`config.mk`:
```
export PLATFORM = ihp-sg13g2
export DESIGN_NAME = food_spawner
export DESIGN_NICKNAME = d
export VERILOG_FILES = /design/src/rtl/snake_pkg.sv /design/src/rtl/food_spawner_lfsr16.sv /design/src/rtl/food_spawner.sv
export SDC_FILE = /design/constraint.sdc
export NUM_CORES = 1
export LEC_CHECK = 0
export BUFFER_PORTS_ARGS = -buffer_cell sg13g2_buf_2
export CORE_UTILIZATION = 61
export CTS_CLUSTER_SIZE = 4
export DETAILED_ROUTE_END_ITERATION = 10
export PLACE_DENSITY = 0.92
export SLEW_MARGIN = 20
export SYNTH_ARGS = -nofsm -noshare
export SYNTH_HDL_FRONTEND = slang
export SYNTH_SLANG_ARGS = --single-unit
```
`constraint.sdc`:
```
create_clock -name clk -period 1.9 [get_ports clk]
set_input_delay 0.38 -clock clk [delete_from_list [all_inputs] [get_ports clk]]
set_output_delay 0.38 -clock clk [all_outputs]
set_load 0.03 [all_outputs]
```
`src/rtl/snake_pkg.sv`:
```
// Shared playfield constants and spawner state encoding for the snake game.
// Contents:
//   PF_* localparams : cell size, playfield origin, legal grid and screen size
//   LFSR_TAPS        : Galois feedback mask for the 16-bit game LFSR
//   spawn_state_e    : food spawner FSM states
//   lfsr_next()      : one Galois shift step (right shift, taps XORed on carry-out)
package snake_pkg;

  localparam int PF_CELL     = 20;
  localparam int PF_X_MIN    = 20;
  localparam int PF_Y_MIN    = 20;
  localparam int PF_COLS     = 30;
  localparam int PF_ROWS     = 22;
  localparam int PF_SCREEN_W = 640;
  localparam int PF_SCREEN_H = 480;

  localparam logic [15:0] LFSR_TAPS = 16'hB400;

  typedef enum logic [1:0] {
    IDLE,
    GEN,
    PROBE,
    WAIT
  } spawn_state_e;

  function automatic logic [15:0] lfsr_next(input logic [15:0] s);
    return s[0] ? ((s >> 1) ^ LFSR_TAPS) : (s >> 1);
  endfunction

endpackage

```
`src/rtl/food_spawner_lfsr16.sv`:
```
// 16-bit free-running Galois LFSR, reusable wherever the game needs randomness.
// Ports:
//   clk  : clock
//   rst  : synchronous active-high reset, loads seed
//   seed : reset / recovery value (nonzero)
//   out  : current LFSR state
module lfsr16
  import snake_pkg::*;
(
  input  logic        clk,
  input  logic        rst,
  input  logic [15:0] seed,
  output logic [15:0] out
);

  logic [15:0] state_q;
  logic [15:0] state_d;

  // An all-zero state is a lock-up point for the LFSR; recover from the seed.
  always_comb begin
    state_d = (state_q == '0) ? seed : lfsr_next(state_q);
  end

  always_ff @(posedge clk) begin
    if (rst) state_q <= seed;
    else     state_q <= state_d;
  end

  assign out = state_q;

endmodule

```
`src/rtl/food_spawner.sv`:
```
// Food spawner: on req, draws a random grid cell from an LFSR, probes the
// snake body checker for occupancy, and places food on the first free cell.
// After MAX_TRIES occupied random draws it scans linearly from the last
// candidate; if the whole grid is occupied it pulses full.
// Ports:
//   clk, rst            : clock, synchronous active-high reset
//   req                 : one-cycle spawn request (honoured only when idle)
//   food_x/food_y       : placed food cell origin in pixels
//   food_valid          : food_x/food_y hold a placed food
//   busy                : spawn in progress
//   full                : one-cycle pulse, no free cell exists
//   probe_x/probe_y     : candidate cell origin for the occupancy check
//   probe_valid         : one-cycle probe strobe
//   probe_hit           : candidate occupied, valid the cycle after probe_valid
module food_spawner
  import snake_pkg::*;
#(
  parameter int          X_W       = 10,
  parameter int          Y_W       = 9,
  parameter int          CELL      = PF_CELL,
  parameter int          X_MIN     = PF_X_MIN,
  parameter int          Y_MIN     = PF_Y_MIN,
  parameter int          COLS      = PF_COLS,
  parameter int          ROWS      = PF_ROWS,
  parameter logic [15:0] SEED      = 16'hACE1,
  parameter int          MAX_TRIES = 15,
  parameter int          RST_CX    = 14,
  parameter int          RST_CY    = 9
) (
  input  logic           clk,
  input  logic           rst,
  input  logic           req,
  output logic [X_W-1:0] food_x,
  output logic [Y_W-1:0] food_y,
  output logic           food_valid,
  output logic           busy,
  output logic           full,
  output logic [X_W-1:0] probe_x,
  output logic [Y_W-1:0] probe_y,
  output logic           probe_valid,
  input  logic           probe_hit
);

  localparam int CXW   = $clog2(COLS);
  localparam int CYW   = $clog2(ROWS);
  localparam int CELLS = COLS * ROWS;
  localparam int TW    = $clog2(MAX_TRIES + 1);
  localparam int SW    = $clog2(CELLS + 1);

  localparam logic [CXW:0]    COLS_W     = (CXW + 1)'(COLS);
  localparam logic [CYW:0]    ROWS_W     = (CYW + 1)'(ROWS);
  localparam logic [CXW-1:0]  CX_LAST    = CXW'(COLS - 1);
  localparam logic [CYW-1:0]  CY_LAST    = CYW'(ROWS - 1);
  localparam logic [TW-1:0]   TRIES_LAST = TW'(MAX_TRIES - 1);
  localparam logic [SW-1:0]   SCAN_LAST  = SW'(CELLS - 1);
  localparam logic [X_W-1:0]  RST_X      = X_W'(X_MIN + RST_CX * CELL);
  localparam logic [Y_W-1:0]  RST_Y      = Y_W'(Y_MIN + RST_CY * CELL);

  function automatic logic [X_W-1:0] cell_px(input logic [CXW-1:0] c);
    return X_W'(X_MIN) + X_W'(c) * X_W'(CELL);
  endfunction

  function automatic logic [Y_W-1:0] cell_py(input logic [CYW-1:0] c);
    return Y_W'(Y_MIN) + Y_W'(c) * Y_W'(CELL);
  endfunction

  logic [15:0]    lfsr;
  logic [CXW-1:0] rnd_cx;
  logic [CYW-1:0] rnd_cy;
  logic           rnd_ok;
  logic           lfsr_unused;

  lfsr16 u_lfsr (
    .clk  (clk),
    .rst  (rst),
    .seed (SEED),
    .out  (lfsr)
  );

  assign rnd_cx      = lfsr[CXW-1:0];
  assign rnd_cy      = lfsr[CXW+CYW-1:CXW];
  assign rnd_ok      = ({1'b0, rnd_cx} < COLS_W) && ({1'b0, rnd_cy} < ROWS_W);
  assign lfsr_unused = ^lfsr[15:CXW+CYW];

  spawn_state_e   state_q, state_d;
  logic [CXW-1:0] cand_cx_q, cand_cx_d;
  logic [CYW-1:0] cand_cy_q, cand_cy_d;
  logic [TW-1:0]  tries_q, tries_d;
  logic [SW-1:0]  scan_cnt_q, scan_cnt_d;
  logic           scan_q, scan_d;
  logic [X_W-1:0] food_x_q, food_x_d;
  logic [Y_W-1:0] food_y_q, food_y_d;
  logic           food_valid_q, food_valid_d;
  logic           busy_q, busy_d;
  logic           full_q, full_d;
  logic [X_W-1:0] probe_x_q, probe_x_d;
  logic [Y_W-1:0] probe_y_q, probe_y_d;
  logic           probe_valid_q, probe_valid_d;

  // Next cell in raster order, wrapping at the end of a row and of the grid.
  logic [CXW-1:0] adv_cx;
  logic [CYW-1:0] adv_cy;

  always_comb begin
    adv_cx = cand_cx_q + 1'b1;
    adv_cy = cand_cy_q;
    if (cand_cx_q == CX_LAST) begin
      adv_cx = '0;
      adv_cy = (cand_cy_q == CY_LAST) ? '0 : cand_cy_q + 1'b1;
    end
  end

  always_comb begin
    state_d      = state_q;
    cand_cx_d    = cand_cx_q;
    cand_cy_d    = cand_cy_q;
    tries_d      = tries_q;
    scan_cnt_d   = scan_cnt_q;
    scan_d       = scan_q;
    food_x_d     = food_x_q;
    food_y_d     = food_y_q;
    food_valid_d = food_valid_q;
    busy_d       = busy_q;
    full_d       = 1'b0;
    probe_x_d    = probe_x_q;
    probe_y_d    = probe_y_q;

    case (state_q)
      IDLE: begin
        if (req) begin
          food_valid_d = 1'b0;
          busy_d       = 1'b1;
          tries_d      = '0;
          scan_d       = 1'b0;
          scan_cnt_d   = '0;
          state_d      = GEN;
        end
      end
      GEN: begin
        // Out-of-range draws just wait for the next LFSR value.
        if (rnd_ok) begin
          cand_cx_d = rnd_cx;
          cand_cy_d = rnd_cy;
          probe_x_d = cell_px(rnd_cx);
          probe_y_d = cell_py(rnd_cy);
          state_d   = PROBE;
        end
      end
      PROBE: begin
        state_d = WAIT;
      end
      WAIT: begin
        if (!probe_hit) begin
          food_x_d     = probe_x_q;
          food_y_d     = probe_y_q;
          food_valid_d = 1'b1;
          busy_d       = 1'b0;
          state_d      = IDLE;
        end else if (!scan_q) begin
          tries_d = tries_q + 1'b1;
          if (tries_q == TRIES_LAST) begin
            scan_d     = 1'b1;
            scan_cnt_d = '0;
            cand_cx_d  = adv_cx;
            cand_cy_d  = adv_cy;
            probe_x_d  = cell_px(adv_cx);
            probe_y_d  = cell_py(adv_cy);
            state_d    = PROBE;
          end else begin
            state_d = GEN;
          end
        end else begin
          if (scan_cnt_q == SCAN_LAST) begin
            full_d  = 1'b1;
            busy_d  = 1'b0;
            scan_d  = 1'b0;
            state_d = IDLE;
          end else begin
            scan_cnt_d = scan_cnt_q + 1'b1;
            cand_cx_d  = adv_cx;
            cand_cy_d  = adv_cy;
            probe_x_d  = cell_px(adv_cx);
            probe_y_d  = cell_py(adv_cy);
            state_d    = PROBE;
          end
        end
      end
      default: state_d = IDLE;
    endcase

    // PROBE is never held, so the strobe is exactly one cycle wide.
    probe_valid_d = (state_d == PROBE);
  end

  always_ff @(posedge clk) begin
    if (rst) begin
      state_q       <= IDLE;
      cand_cx_q     <= '0;
      cand_cy_q     <= '0;
      tries_q       <= '0;
      scan_cnt_q    <= '0;
      scan_q        <= 1'b0;
      food_x_q      <= RST_X;
      food_y_q      <= RST_Y;
      food_valid_q  <= 1'b1;
      busy_q        <= 1'b0;
      full_q        <= 1'b0;
      probe_x_q     <= '0;
      probe_y_q     <= '0;
      probe_valid_q <= 1'b0;
    end else begin
      state_q       <= state_d;
      cand_cx_q     <= cand_cx_d;
      cand_cy_q     <= cand_cy_d;
      tries_q       <= tries_d;
      scan_cnt_q    <= scan_cnt_d;
      scan_q        <= scan_d;
      food_x_q      <= food_x_d;
      food_y_q      <= food_y_d;
      food_valid_q  <= food_valid_d;
      busy_q        <= busy_d;
      full_q        <= full_d;
      probe_x_q     <= probe_x_d;
      probe_y_q     <= probe_y_d;
      probe_valid_q <= probe_valid_d;
    end
  end

  assign food_x      = food_x_q;
  assign food_y      = food_y_q;
  assign food_valid  = food_valid_q;
  assign busy        = busy_q;
  assign full        = full_q;
  assign probe_x     = probe_x_q;
  assign probe_y     = probe_y_q;
  assign probe_valid = probe_valid_q;

endmodule

```
# After elaboration in Yosys (flattened, before gate mapping)
# Cells that the tools add are included.
# word_totals
register_bits	85
input_bits	4
out_inout_bits	42
wordCells	123
# classes
n_addsub	8
n_mul	4
magnitude_cmp	2
eq_ne	17
n_mux	59
n_bitwise	4
n_reduce_logical	14
# op_table
operator	count
$mux W10	10
$mux W5	13
$mux W9	5
$pmux W10 S2	2
$add A5 B10 Y10 const A	2
$pmux W5 S2	2
$add A5 B9 Y9 const A	2
$pmux W9 S2	1
$logic_not A16 Y1	1
$mul A5 B3 Y8 const B	2
$mux W16	1
$mul A5 B3 Y7 const B	2
$mux W2	6
$mux W4	3
$ne A3 B3 Y1 const B	4
$mux W1	11
$add A10 B1 Y10 const B	1
$add A5 B1 Y5 const B	2
$eq A10 B10 Y1 const B	1
$eq A5 B5 Y1 const B	2
$lt A5 B5 Y1 const B	2
$ne A2 B2 Y1 const B	5
$reduce_and A5 Y1	2
$pmux W2 S4	1
other kinds (16)	25

# Longest topological paths before layout
# Gate-level depths: netlist of run 1.
# logic_depth
word_depth	9
mapped_depth	11
ltp_nobuf	8

# Modules after synthesis
# A second synthesis of run 1 with hierarchy kept.
# hier_totals
cells_unflattened	663
hier_area_um2	9634.2
# modules_own_cells
mod	n_inst	cells_each	area_per_inst_um2	seq_area_each_um2
food_spawner	1	599	8115.5	2988.3
lfsr16	1	64	1518.7	783.8

# Worst setup path after synthesis of run 1
# OpenSTA, ideal clock, no wires.
# synth_path
path_kind	reg2reg
start	register cand_cx_q[2]
end	register probe_y_q[8], in the netlist probe_y[8]
setup_time_ns	0.125
t_arrival_ns	1.313
required_ns	1.775
path_slack_ns	0.462
stages_incl_launch_ff	11
path_buffers	3
period_less_slack_ns	1.438
path_cell_list	dfrbpq_1 -> buf_16 -> nor2b_2 -> buf_8 -> nand3_1 -> buf_4 -> a221oi_1 -> mux2_1 -> and4_1 -> or3_1 -> nor3_2
# synth_via
elab_chain_cells	8
elab_cells_between_ends	9
cone_classes	add/sub: 1; mul: 1; eq/ne: 1; mux: 6
# synth_lines
element	line_no	text
start, declared	food_spawner.sv:86	logic [CXW-1:0] cand_cx_q, cand_cx_d;
start signal, assigned	food_spawner.sv:213	cand_cx_q <= cand_cx_d;
$eq A5 B5 Y1 *	food_spawner.sv:107	if (cand_cx_q == CX_LAST) begin
$mux W5 *	food_spawner.sv:107	
$mul A5 B3 Y7 *	food_spawner.sv:64	return Y_W'(Y_MIN) + Y_W'(c) * Y_W'(CELL);
$add A5 B9 Y9 *	food_spawner.sv:64	
$mux W9, on equally long branches	food_spawner.sv:161, food_spawner.sv:173	
$mux W9 *	food_spawner.sv:159	end else if (!scan_q) begin
$mux W9 *	food_spawner.sv:153	if (!probe_hit) begin
$pmux W9 S2 *	food_spawner.sv:128	case (state_q)
end signal, assigned	food_spawner.sv:224	probe_y_q <= probe_y_d;
end, declared	food_spawner.sv:97	logic [Y_W-1:0] probe_y_q, probe_y_d;
# Mark *: on every way between the ends. The rest lies on a longest branch, timed or not. The select of a mux whose other input is x is not followed.
# A chain may end at the register's enable or synchronous reset.

# Final worst setup path of run 1
# layout_path
start	register cand_cx_q[0]
end	register probe_y_q[8], in the netlist probe_y[8]
# The elaborated chain is that of the path after synthesis.

==> results of run 1 <==
==> per-layer routing <==
layer	vias up	share of wire (%)
Metal5	-	0.49
Metal4	26	8.2
Metal3	302	42
Metal2	2275	49
Metal1	2429	-
==> power by group through the flow <==
stage / logic [mW] / clock network [mW] / registers [mW]
6_report: 0.541 / 1.07 / 2.32
5_1_grt: 0.590 / 1.15 / 2.33
4_1_cts: 0.526 / 1.09 / 2.32
3_3_place_gp: 0.504 / 0 / 2.34
2_1_floorplan: 0.390 / 0 / 2.36
3_5_place_dp: 0.519 / 0 / 2.34
==> synthesized netlist by cell type <==
cell type / count
nand2_2: 2
nor2b_1: 18
tiehi: 1
and4_1: 3
buf_8: 9
and2_1: 12
nor4_2: 2
inv_1: 14
buf_2: 13
a221oi_1: 21
and3_1: 8
dfrbpq_1: 77
inv_2: 2
nand3_1: 32
nor2_1: 63
nand4_1: 12
nor4_1: 8
or3_1: 6
nor2b_2: 1
a21o_1: 6
a22oi_1: 6
a21oi_1: 57
buf_4: 6
nor3_2: 1
nand3b_1: 2
tielo: 1
nand2_1: 84
buf_1: 39
or2_1: 5
nand2b_1: 13
a21oi_2: 2
or4_1: 2
o21ai_1: 47
nor3_1: 24
mux2_1: 10
and2_2: 1
xor2_1: 11
xnor2_1: 19
buf_16: 1
==> worst max-delay path: cells and delay by family, from the launching register on <==
kind,cells,cell delay (ns)
flops,1,0.23
buf+inv,1,0.15
compound gates,1,0.31
simple gates,6,0.96
==> final timing paths <==
| check | slack (ns) | from | cells past startpoint | to |
|---|---|---|---|---|
| max | 0.13 | cand_cx_q[0]$_SDFFE_PP0P_ | 8 | probe_y[8]$_SDFFE_PP0P_ |
| min | 0.27 | probe_hit | 3 | full$_SDFF_PP0_ |
| max reg2reg | 0.13 | cand_cx_q[0]$_SDFFE_PP0P_ | 8 | probe_y[8]$_SDFFE_PP0P_ |
| min reg2reg | 0.28 | u_lfsr.out[10]$_SDFF_PP1_ | 1 | u_lfsr.out[9]$_SDFF_PP0_ |
==> logic make-up after synthesis <==
logic type	count (synthesis)	share of synthesized area (%)
XOR/XNOR	30	4.70
flip-flops	77	40.7
other	2	0.157
AND/OR/NAND/NOR	299	28.2
buffers and inverters	84	9.03
AO/OA/AOI/OAI	139	15.3
multiplexers	10	1.96
==> area by class of cell <==
class                      count  area, um2
timing repair buffer          93        751
fill                         691       4580
tie                           85        617
sequential                    77       3770
clock inverter                 3       16.3
multi-input combinational    478       4640
clock buffer                  17        392
inverter                      16       90.7
==> flip-flops by register name, indices dropped and copies added, names as in the netlist <==
name,count
cand_cx_q,5
food_x,8
state_q,2
probe_x,8
u_lfsr.out,16
scan_q,1
food_valid,1
full,1
food_y,7
probe_valid,1
tries_q,4
cand_cy_q,5
busy,1
scan_cnt_q,10
probe_y,7
==> through the flow <==
step                utilization, %  worst slack (ns)  std cells  instance area, um2
CTS                           69.2             0.206        769               10300
finish                        69.2             0.130        769               10300
global route                  69.2            0.0277        769               10300
detailed placement            66.4             0.218        749                9880
global placement              66.4             0.322        749                9880
floorplan                        -             0.462        724                9870
==> results.sh, run 1 <==
export IMPL_outcome="complete, but fails checks"
export IMPL_violations="fanout limit"
export IMPL_grt_pass1_vias=4692
export IMPL_grt_pass1_wl_um=29000
export IMPL_drt_wl_total_um=18200
export IMPL_skew_ns=0.0114
export IMPL_via_per_inst=6.54
export IMPL_period_share_pct=93.1
export IMPL_layout_commonest_cell="nand2_1"
export IMPL_setup_viol=0
export IMPL_io_pins=46
export IMPL_cts_resized=0
export IMPL_postSynthAreaPerCell_um2=14.5
export IMPL_worst_path_largest_cell_delay_ns=0.31
export IMPL_wire_per_inst_um=23.7
export IMPL_synth_top_area_cell="dfrbpq_1"
export IMPL_synth_top_area_share_pct=40.7
export IMPL_seqPwrFrac_pct=59.1
export IMPL_final_nets=772
export IMPL_fin_hold_ws_ns=0.271
export IMPL_hpwlAfterDp_um=13800
export IMPL_core_area_um2=14900
export IMPL_combPwrFrac_pct=13.8
export IMPL_clock_sinks=77
export IMPL_vias=5032
export IMPL_clk_latency_ns=0.33
export IMPL_crit_slowest_cell="a221oi_1"
export IMPL_taps=0
export IMPL_crit_top_cell="nor3_1"
export IMPL_core_rowCount=32
export IMPL_synth_area_leaders="dfrbpq_1, nand2_1, a21oi_1, nor2_1, o21ai_1"
export IMPL_powerDensity_nw_per_um2=382
export IMPL_drv_slew=0
export IMPL_syn2layout_area_growth_pct=11.0
export IMPL_drc=0
export IMPL_ys_seq_area_share_pct=40.7
export IMPL_power_mw=3.93
export IMPL_start_kind="flop"
export IMPL_clock_power_share_pct=27.1
export IMPL_p_leak_nw=344
export IMPL_track_usage_pct=9.97
export IMPL_layout_common_cells="nand2_1, dfrbpq_1, tiehi, nor2_1, a21oi_1"
export IMPL_grt_use_metal3_pct=14.9
export IMPL_finalSetupTns_ns=0
export IMPL_cts_buffers_inserted=17
export IMPL_clk_pin_slew_ns=0.03
export IMPL_metal2_length_um=8930
export IMPL_synth_seq_cells=77
export IMPL_wl_metal3_um=7680
export IMPL_ys_warn_count=1
export IMPL_antenna_cells=0
export IMPL_cts_root_buffer="buf_4"
export IMPL_synth_distinct_cells=39
export IMPL_arrival_ns=1.98
export IMPL_critPathKind="flop to flop"
export IMPL_slew_headroom_pct=84.0
export IMPL_syn_area_um2=9270
export IMPL_initial_core_util_pct=62.4
export IMPL_chipWidth_um=158
export IMPL_die_h_um=158
export IMPL_cap_viol_max_count=0
export IMPL_htreeDepth=4
export IMPL_critical_path_cell_chain="buf_1 > nand2_1 > nor3_1 > nor3_1 > a221oi_1 > nand4_1 > nor4_2 > nor3_2"
export IMPL_rsz0062_at_grt="false"
export IMPL_drv_fanout=1
export IMPL_end_kind="flop"
export IMPL_internal_power_mw=3.09
export IMPL_cts_setup_buffers=0
export IMPL_hold_buffers=0
export IMPL_gp_congestion=0.538
export IMPL_period_minus_slack_ns=1.77
export IMPL_timing_fmax_mhz=565
export IMPL_drt_pass1_iterations=5
export IMPL_finalHoldViolCount=0
export IMPL_antenna_found_initial=0
export IMPL_final_layout_size_suffix_gt1_share_pct=9.10
export IMPL_die_area_um2=25000
export IMPL_dr_wl_metal4_um=1500
export IMPL_grt_busiest_layer="Metal2"
export IMPL_first_iter_violations=540
export IMPL_synthCells=641
export IMPL_worst_pin_slew_ns=0.400
export IMPL_cp_required_ns=2.11
export IMPL_swShare_pct=21.4
export IMPL_io_buffers=37
export IMPL_ant_nets=0
export IMPL_critPathMaxFanout=7
export IMPL_clockBufferDepth=2
export IMPL_switchingPower_mw=0.840
export IMPL_ir_worst_vdd_v=0.00516
export IMPL_hold_class="input pin to flop"
export IMPL_grt_ovfl_total=0
export IMPL_grtUsagemetal2_pct=25.4
export IMPL_metal4_usage_pct=0.898
export IMPL_grt_start_max_net_pins=17
export IMPL_cts_tree="done"
Power figures use the tool's default switching activity.
==> inputs of run 2 (changes only) <==
- ABC_AREA: not set -> 1
- CORE_UTILIZATION: 61 -> 60
==> results.sh, run 2 <==
export IMPL_worst_r2r_setup_slack_ns=0.09
export IMPL_grt_pass1_wl_um=25300
export IMPL_dpl_cell_count=710
export IMPL_syn2layout_area_growth_pct=17.1
export IMPL_synthSimpleGateAreaFrac_pct=25.6
export IMPL_io_buffers=37
export IMPL_period_minus_slack_ns=1.81
export IMPL_grt_start_max_net_pins=17
export IMPL_end_kind="flop"
export IMPL_syn_area_um2=8170
export IMPL_worst_path_buf_inv=1
export IMPL_initial_core_util_pct=62.0
export IMPL_design_area_um2=9570
export IMPL_critPathMaxFanout=5
export IMPL_powerDensity_nw_per_um2=413
export IMPL_taps=0
export IMPL_synth_distinct_cells=33
export IMPL_final_util_pct=72.6
export IMPL_violations="fanout limit"
export IMPL_ir_worst_vdd_v=0.00747
export IMPL_synth_seq_cells=77
export IMPL_ys_warn_count=1
export IMPL_start_kind="flop"
export IMPL_instances_no_fill=739
export IMPL_synth_compound_area_share_pct=15.1
export IMPL_postSynthAreaPerCell_um2=13.9
export IMPL_worst_path_largest_cell_delay_ns=0.20
export IMPL_first_iter_violations=354
export IMPL_setup_ws_ns=0.0945
export IMPL_drv_fanout=1
export IMPL_via_per_inst=5.90
export IMPL_cp_required_ns=2.12
export IMPL_core_area_um2=13200
export IMPL_synth_top_area_share_pct=46.2
export IMPL_synth_area_leaders="dfrbpq_1, a21oi_1, nand2_1, nor2_1, inv_1"
export IMPL_cts_buffers_inserted=17
export IMPL_cts_tree="done"
export IMPL_r2r_start="cand_cx_q[2]$_SDFFE_PP0P_"
export IMPL_htreeDepth=4
export IMPL_arrival_ns=2.03
export IMPL_synth_top_area_cell="dfrbpq_1"
export IMPL_period_share_pct=95.0
export IMPL_slew_headroom_pct=88.6
export IMPL_skew_ns=0.00482
export IMPL_chipWidth_um=152
export IMPL_drc=0
export IMPL_die_area_um2=23000
export IMPL_antenna_cells=0
export IMPL_holdPathEnd="u_lfsr.out[9]$_SDFF_PP0_"
export IMPL_clk_latency_ns=0.33
export IMPL_layout_common_cells="inv_1, tiehi, dfrbpq_1, nor2_1, nand2_1"
export IMPL_crit_slowest_cell="dfrbpq_2"
export IMPL_grt_ovfl_total=0
export IMPL_crit_family="simple AND/OR/NAND/NOR gates"
export IMPL_core_rowCount=30
export IMPL_dpl_worst_slack_ns=0.132
export IMPL_clockBufferDepth=2
export IMPL_p_leak_nw=285
export IMPL_hpwlAfterDp_um=12400
export IMPL_reg2reg_depth=18
export IMPL_cap_viol_max_count=0
export IMPL_hold_path_startpoint="u_lfsr.out[10]$_SDFF_PP1_"
export IMPL_drt_pass1_iterations=5
export IMPL_whs_path_depth=1
export IMPL_track_usage_pct=9.43
export IMPL_fin_hold_ws_ns=0.282
export IMPL_drv_slew=0
export IMPL_crit_top_cell="nand2_2"
export IMPL_antenna_found_initial=0
export IMPL_drt_wl_total_um=15900
export IMPL_critical_path_cell_chain="buf_1 > nand2_1 > nor2b_1 > nand3_1 > nor3_1 > nand3_1 > nand2_2 > nand3_1 > nand2_2 > nand3_1 > nand2_2 > nor2b_2 > nor2b_2 > nor2_1 > nand2_2 > nand2_2 > nor2b_2 > nor2b_2"
export IMPL_critPathLaunch="cand_cx_q[2]$_SDFFE_PP0P_"
export IMPL_critPathKind="flop to flop"
export IMPL_timing_fmax_mhz=554
export IMPL_final_nets=742
export IMPL_final_layout_size_suffix_gt1_share_pct=13.8
export IMPL_synth_xor_area_share_pct=2.84
export IMPL_cts_root_buffer="buf_4"
export IMPL_setup_viol=0
export IMPL_worstReg2RegEnd="probe_y[8]$_SDFFE_PP0P_"
export IMPL_synth_most_common_cell="inv_1"
export IMPL_wire_per_inst_um=21.5
export IMPL_synth_comb_area_leader="simple AND/OR/NAND/NOR gates"
export IMPL_finalHoldViolCount=0
export IMPL_grt_pass1_vias=4077
export IMPL_io_pins=46
export IMPL_clk_pin_slew_ns=0.03
export IMPL_ys_flop_type="dfrbpq_1"
export IMPL_yosys_top_cells_count="inv_1, dfrbpq_1, nand2_1, nor2_1, a21oi_1"
export IMPL_clock_sinks=77
export IMPL_dpl_instance_area_um2=9060
export IMPL_vias=4358
export IMPL_ant_nets=0
export IMPL_synthCells=589
export IMPL_hold_class="flop to flop"
export IMPL_largest_reg_flops=16
export IMPL_worst_pin_slew_ns=0.285
export IMPL_die_h_um=152
export IMPL_ys_seq_area_share_pct=46.2
export IMPL_layout_commonest_cell="inv_1"
export IMPL_outcome="complete, but fails checks"
export IMPL_synthMuxAreaShare_pct=0
export IMPL_gp_congestion=0.494
## run 2: cell types whose count changed in the layout (fill, tap and decap cells not counted), sizes merged, moves of 8 or more
cell | previous run | this run
a221oi | 21 | 5
nand3 | 32 | 23
xor2 | 11 | 2
inv | 19 | 90
and3 | 8 | 0
and2 | 13 | 0
mux2 | 10 | 0
buf | 110 | 96
## run 2: layout make-up
cell class,count,area [um2]
Sequential cell,77,3780
Fill cell,587,3600
Multi-Input combinational cell,391,3590
Timing Repair Buffer,79,697
Tie cell,85,617
Inverter,87,486
Clock buffer,17,392
Clock inverter,3,16.3
## run 2: worst reg2reg max path: cells and delay by family (launching register included)
family                 cells  stage delay [ns]
DFF                        1             0.20
buffers and inverters      1             0.09
and+or+nand+nor           17             1.41
## run 2: where the power goes
group          switching, mW  total [mW]  internal (mW)
Clock                  0.420        1.06          0.639
Sequential            0.0557        2.34           2.28
Combinational          0.356       0.551          0.195
Total                  0.832        3.95           3.12
## run 2: what timing repair did
| item | in CTS | in global routing |
|---|---|---|
| setup buffers | 0 | 9 |
| hold buffers | 0 | 0 |
| gates resized for setup | 0 | 9 |
| endpoints found under the setup margin | 0 | 5 |
## run 2: per-stage QoR
step | power [mW] | TNS, ns
after global routing | 4.10 | -0.131
after global placement | 2.85 | 0
final | 3.95 | 0
after detailed placement | 2.88 | 0
after CTS | 3.94 | 0
after floorplan | 2.75 | 0
## run 2: cells by family (layout without fill, tap and decap cells)
kind of cell           count (synthesis)  after routing
AO/OA/AOI/OAI                        128            128
other                                  2             85
buffers and inverters                119            186
XOR/XNOR                              16             16
AND/OR/NAND/NOR                      247            247
flip-flops                            77             77
## run 2: how the worst max path moves through the flow
stage	end	slack, ns	cells after the start
4_1_cts	probe_y[8]$_SDFFE_PP0P_	0.12	15
2_1_floorplan	probe_y[8]$_SDFFE_PP0P_	0.34	16
3_3_place_gp	probe_y[8]$_SDFFE_PP0P_	0.23	16
6_report	probe_y[8]$_SDFFE_PP0P_	0.09	18
3_5_place_dp	probe_y[8]$_SDFFE_PP0P_	0.13	15
5_1_grt	probe_x[8]$_SDFFE_PP0P_	-0.06	12
## run 2: layer usage
metal	part of all wire, %	GRT usage, %	wire, um
Metal5	0.069	0	11
Metal4	8.3	0.651	1320
Metal3	40	12.8	6360
Metal2	52	26.1	8170
==> inputs of run 3 (changes only) <==
- CAP_MARGIN: not set -> 20
- CORE_ASPECT_RATIO: not set -> 0.75
==> results.sh, run 3 (synthesized netlist as in run 2, its figures left out) <==
export IMPL_clock_sinks=77
export IMPL_vias=4180
export IMPL_io_pins=46
export IMPL_drv_fanout=1
export IMPL_io_buffers=37
export IMPL_setup_ws_ns=0.0258
export IMPL_cp_required_ns=2.11
export IMPL_start_kind="flop"
export IMPL_finalSetupTns_ns=0
export IMPL_dpl_worst_slack_ns=0.0665
export IMPL_grt_ovfl_total=0
export IMPL_final_layout_size_suffix_gt1_share_pct=13.9
export IMPL_taps=0
export IMPL_hold_buffers=0
export IMPL_antenna_cells=0
export IMPL_clk_latency_ns=0.33
export IMPL_initial_core_util_pct=61.8
export IMPL_skew_ns=0.00303
export IMPL_chipWidth_um=170
export IMPL_fill_cells=615
export IMPL_antenna_found_initial=0
export IMPL_final_util_pct=72.2
export IMPL_r2r_start="cand_cx_q[2]$_SDFFE_PP0P_"
export IMPL_cts_tree="done"
export IMPL_wire_per_inst_um=20.7
export IMPL_grt_busiest_layer="Metal2"
export IMPL_finalHoldViolCount=0
export IMPL_ir_worst_vdd_v=0.0106
export IMPL_worst_path_buf_inv=3
export IMPL_core_area_um2=13200
export IMPL_drt_wl_total_um=15300
export IMPL_hpwlAfterDp_um=12100
export IMPL_grt_pass1_vias=3965
export IMPL_wl_metal3_um=6370
export IMPL_die_area_um2=23100
export IMPL_metal2_length_um=8120
export IMPL_dr_wl_metal4_um=836
export IMPL_grt_use_metal3_pct=13.5
export IMPL_syn2layout_area_growth_pct=16.7
export IMPL_gp_congestion=0.493
export IMPL_track_usage_pct=9.17
export IMPL_p_leak_nw=282
export IMPL_powerDensity_nw_per_um2=411
export IMPL_instances_no_fill=739
export IMPL_dpl_cell_count=708
export IMPL_timing_fmax_mhz=534
export IMPL_period_share_pct=98.6
export IMPL_cts_buffers_inserted=17
export IMPL_layout_commonest_cell="inv_1"
export IMPL_first_iter_violations=323
export IMPL_arrival_ns=2.09
export IMPL_crit_top_cell="nand2_2"
export IMPL_layout_common_cells="inv_1, tiehi, dfrbpq_1, nand2_1, nor2_1"
export IMPL_grt_pass1_wl_um=24300
export IMPL_htreeDepth=4
export IMPL_drt_pass1_iterations=4
export IMPL_drc=0
export IMPL_worst_path_largest_cell_delay_ns=0.26
export IMPL_slew_headroom_pct=89.7
export IMPL_hold_class="flop to flop"
export IMPL_outcome="complete, but fails checks"
export IMPL_hold_path_startpoint="u_lfsr.out[10]$_SDFF_PP1_"
export IMPL_critPathLaunch="cand_cx_q[2]$_SDFFE_PP0P_"
export IMPL_core_rowCount=26
export IMPL_ant_nets=0
export IMPL_critPathKind="flop to flop"
export IMPL_critPathMaxFanout=5
export IMPL_die_h_um=136
export IMPL_final_nets=742
export IMPL_setup_viol=0
export IMPL_period_minus_slack_ns=1.87
export IMPL_metal4_usage_pct=0.102
export IMPL_end_kind="flop"
export IMPL_rsz0062_at_grt="true"
export IMPL_via_per_inst=5.66
export IMPL_critical_path_cell_chain="nand3_1 > nor3_2 > nand4_1 > buf_1 > nand2_2 > nand2_2 > a21oi_2 > inv_4 > nand2_2 > nand3_1 > nand2_2 > nand2_2 > inv_2 > nand2_2 > nand2_2 > nor2b_2 > nor2b_2"
export IMPL_crit_slowest_cell="nand4_1"
export IMPL_crit_family="simple AND/OR/NAND/NOR gates"
export IMPL_cap_viol_max_count=0
export IMPL_clockBufferDepth=2
export IMPL_cts_root_buffer="buf_4"
export IMPL_drv_slew=0
export IMPL_grtUsagemetal2_pct=24.6
export IMPL_grt_start_max_net_pins=17
export IMPL_violations="fanout limit"
export IMPL_worst_pin_slew_ns=0.259
export IMPL_clk_pin_slew_ns=0.03
export IMPL_largest_reg_flops=16
-- run 3: cell count changes in the layout (fill, tap and decap cells not counted) --
| cell | previous run | this run |
|---|---|---|
| dfrbpq_1 | 75 | 74 |
| a21oi_1 | 59 | 60 |
| inv_1 | 85 | 83 |
| a21oi_2 | 3 | 2 |
| buf_8 | 19 | 16 |
| inv_2 | 4 | 6 |
| nor3_1 | 23 | 22 |
| buf_1 | 38 | 41 |
| nor2_2 | 4 | 5 |
| dfrbpq_2 | 2 | 3 |
| nor2_1 | 66 | 65 |
| nor3_2 | 1 | 2 |
-- run 3: layout make-up --
class                      instances  area, um2  share of cell area (%)
sequential                        77       3780                    39.6
inverter                          87        490                    5.14
clock buffer                      17        392                    4.11
clock inverter                     3       16.3                   0.171
timing repair buffer              79        648                    6.80
multi-input combinational        391       3590                    37.7
tie                               85        617                    6.47
-- run 3: per-layer routing --
layer	vias up	share of wire [%]
Metal1	2165	-
Metal2	1837	53
Metal3	176	42
Metal4	2	5.5
Metal5	-	0.020
-- run 3: per-stage QoR --
step                instance area, um2  power (mW)  hold slack (ns)
finish                            9530        3.92            0.278
global route                      9530        4.07            0.289
CTS                               9400        3.92            0.279
detailed placement                8990        2.86            0.272
global placement                  8990        2.84            0.264
floorplan                         8770        2.75            0.256
-- run 3: worst reg2reg max path, delay by kind of cell, from the launching register on --
family | cells | stage delay, ns
simple gates | 13 | 1.22
buf+inv | 3 | 0.22
flops | 1 | 0.21
compound gates | 1 | 0.10
-- run 3: path summary, 6_finish.rpt --
path,end,slack [ns],depth (start not counted)
setup reg to reg,probe_y[8]$_SDFFE_PP0P_,0.03,17
hold / removal,u_lfsr.out[9]$_SDFF_PP0_,0.28,1
setup / recovery,probe_y[8]$_SDFFE_PP0P_,0.03,17
hold reg to reg,u_lfsr.out[9]$_SDFF_PP0_,0.28,1
-- run 3: what timing repair did --
item,4_1_cts,5_1_grt
setup buffers,0,11
setup endpoints to repair,0,5
resized for setup,0,13
-- run 3: where the power goes --
group          switching (mW)  internal (mW)
clock                   0.411          0.638
sequential             0.0559           2.28
combinational           0.349          0.183
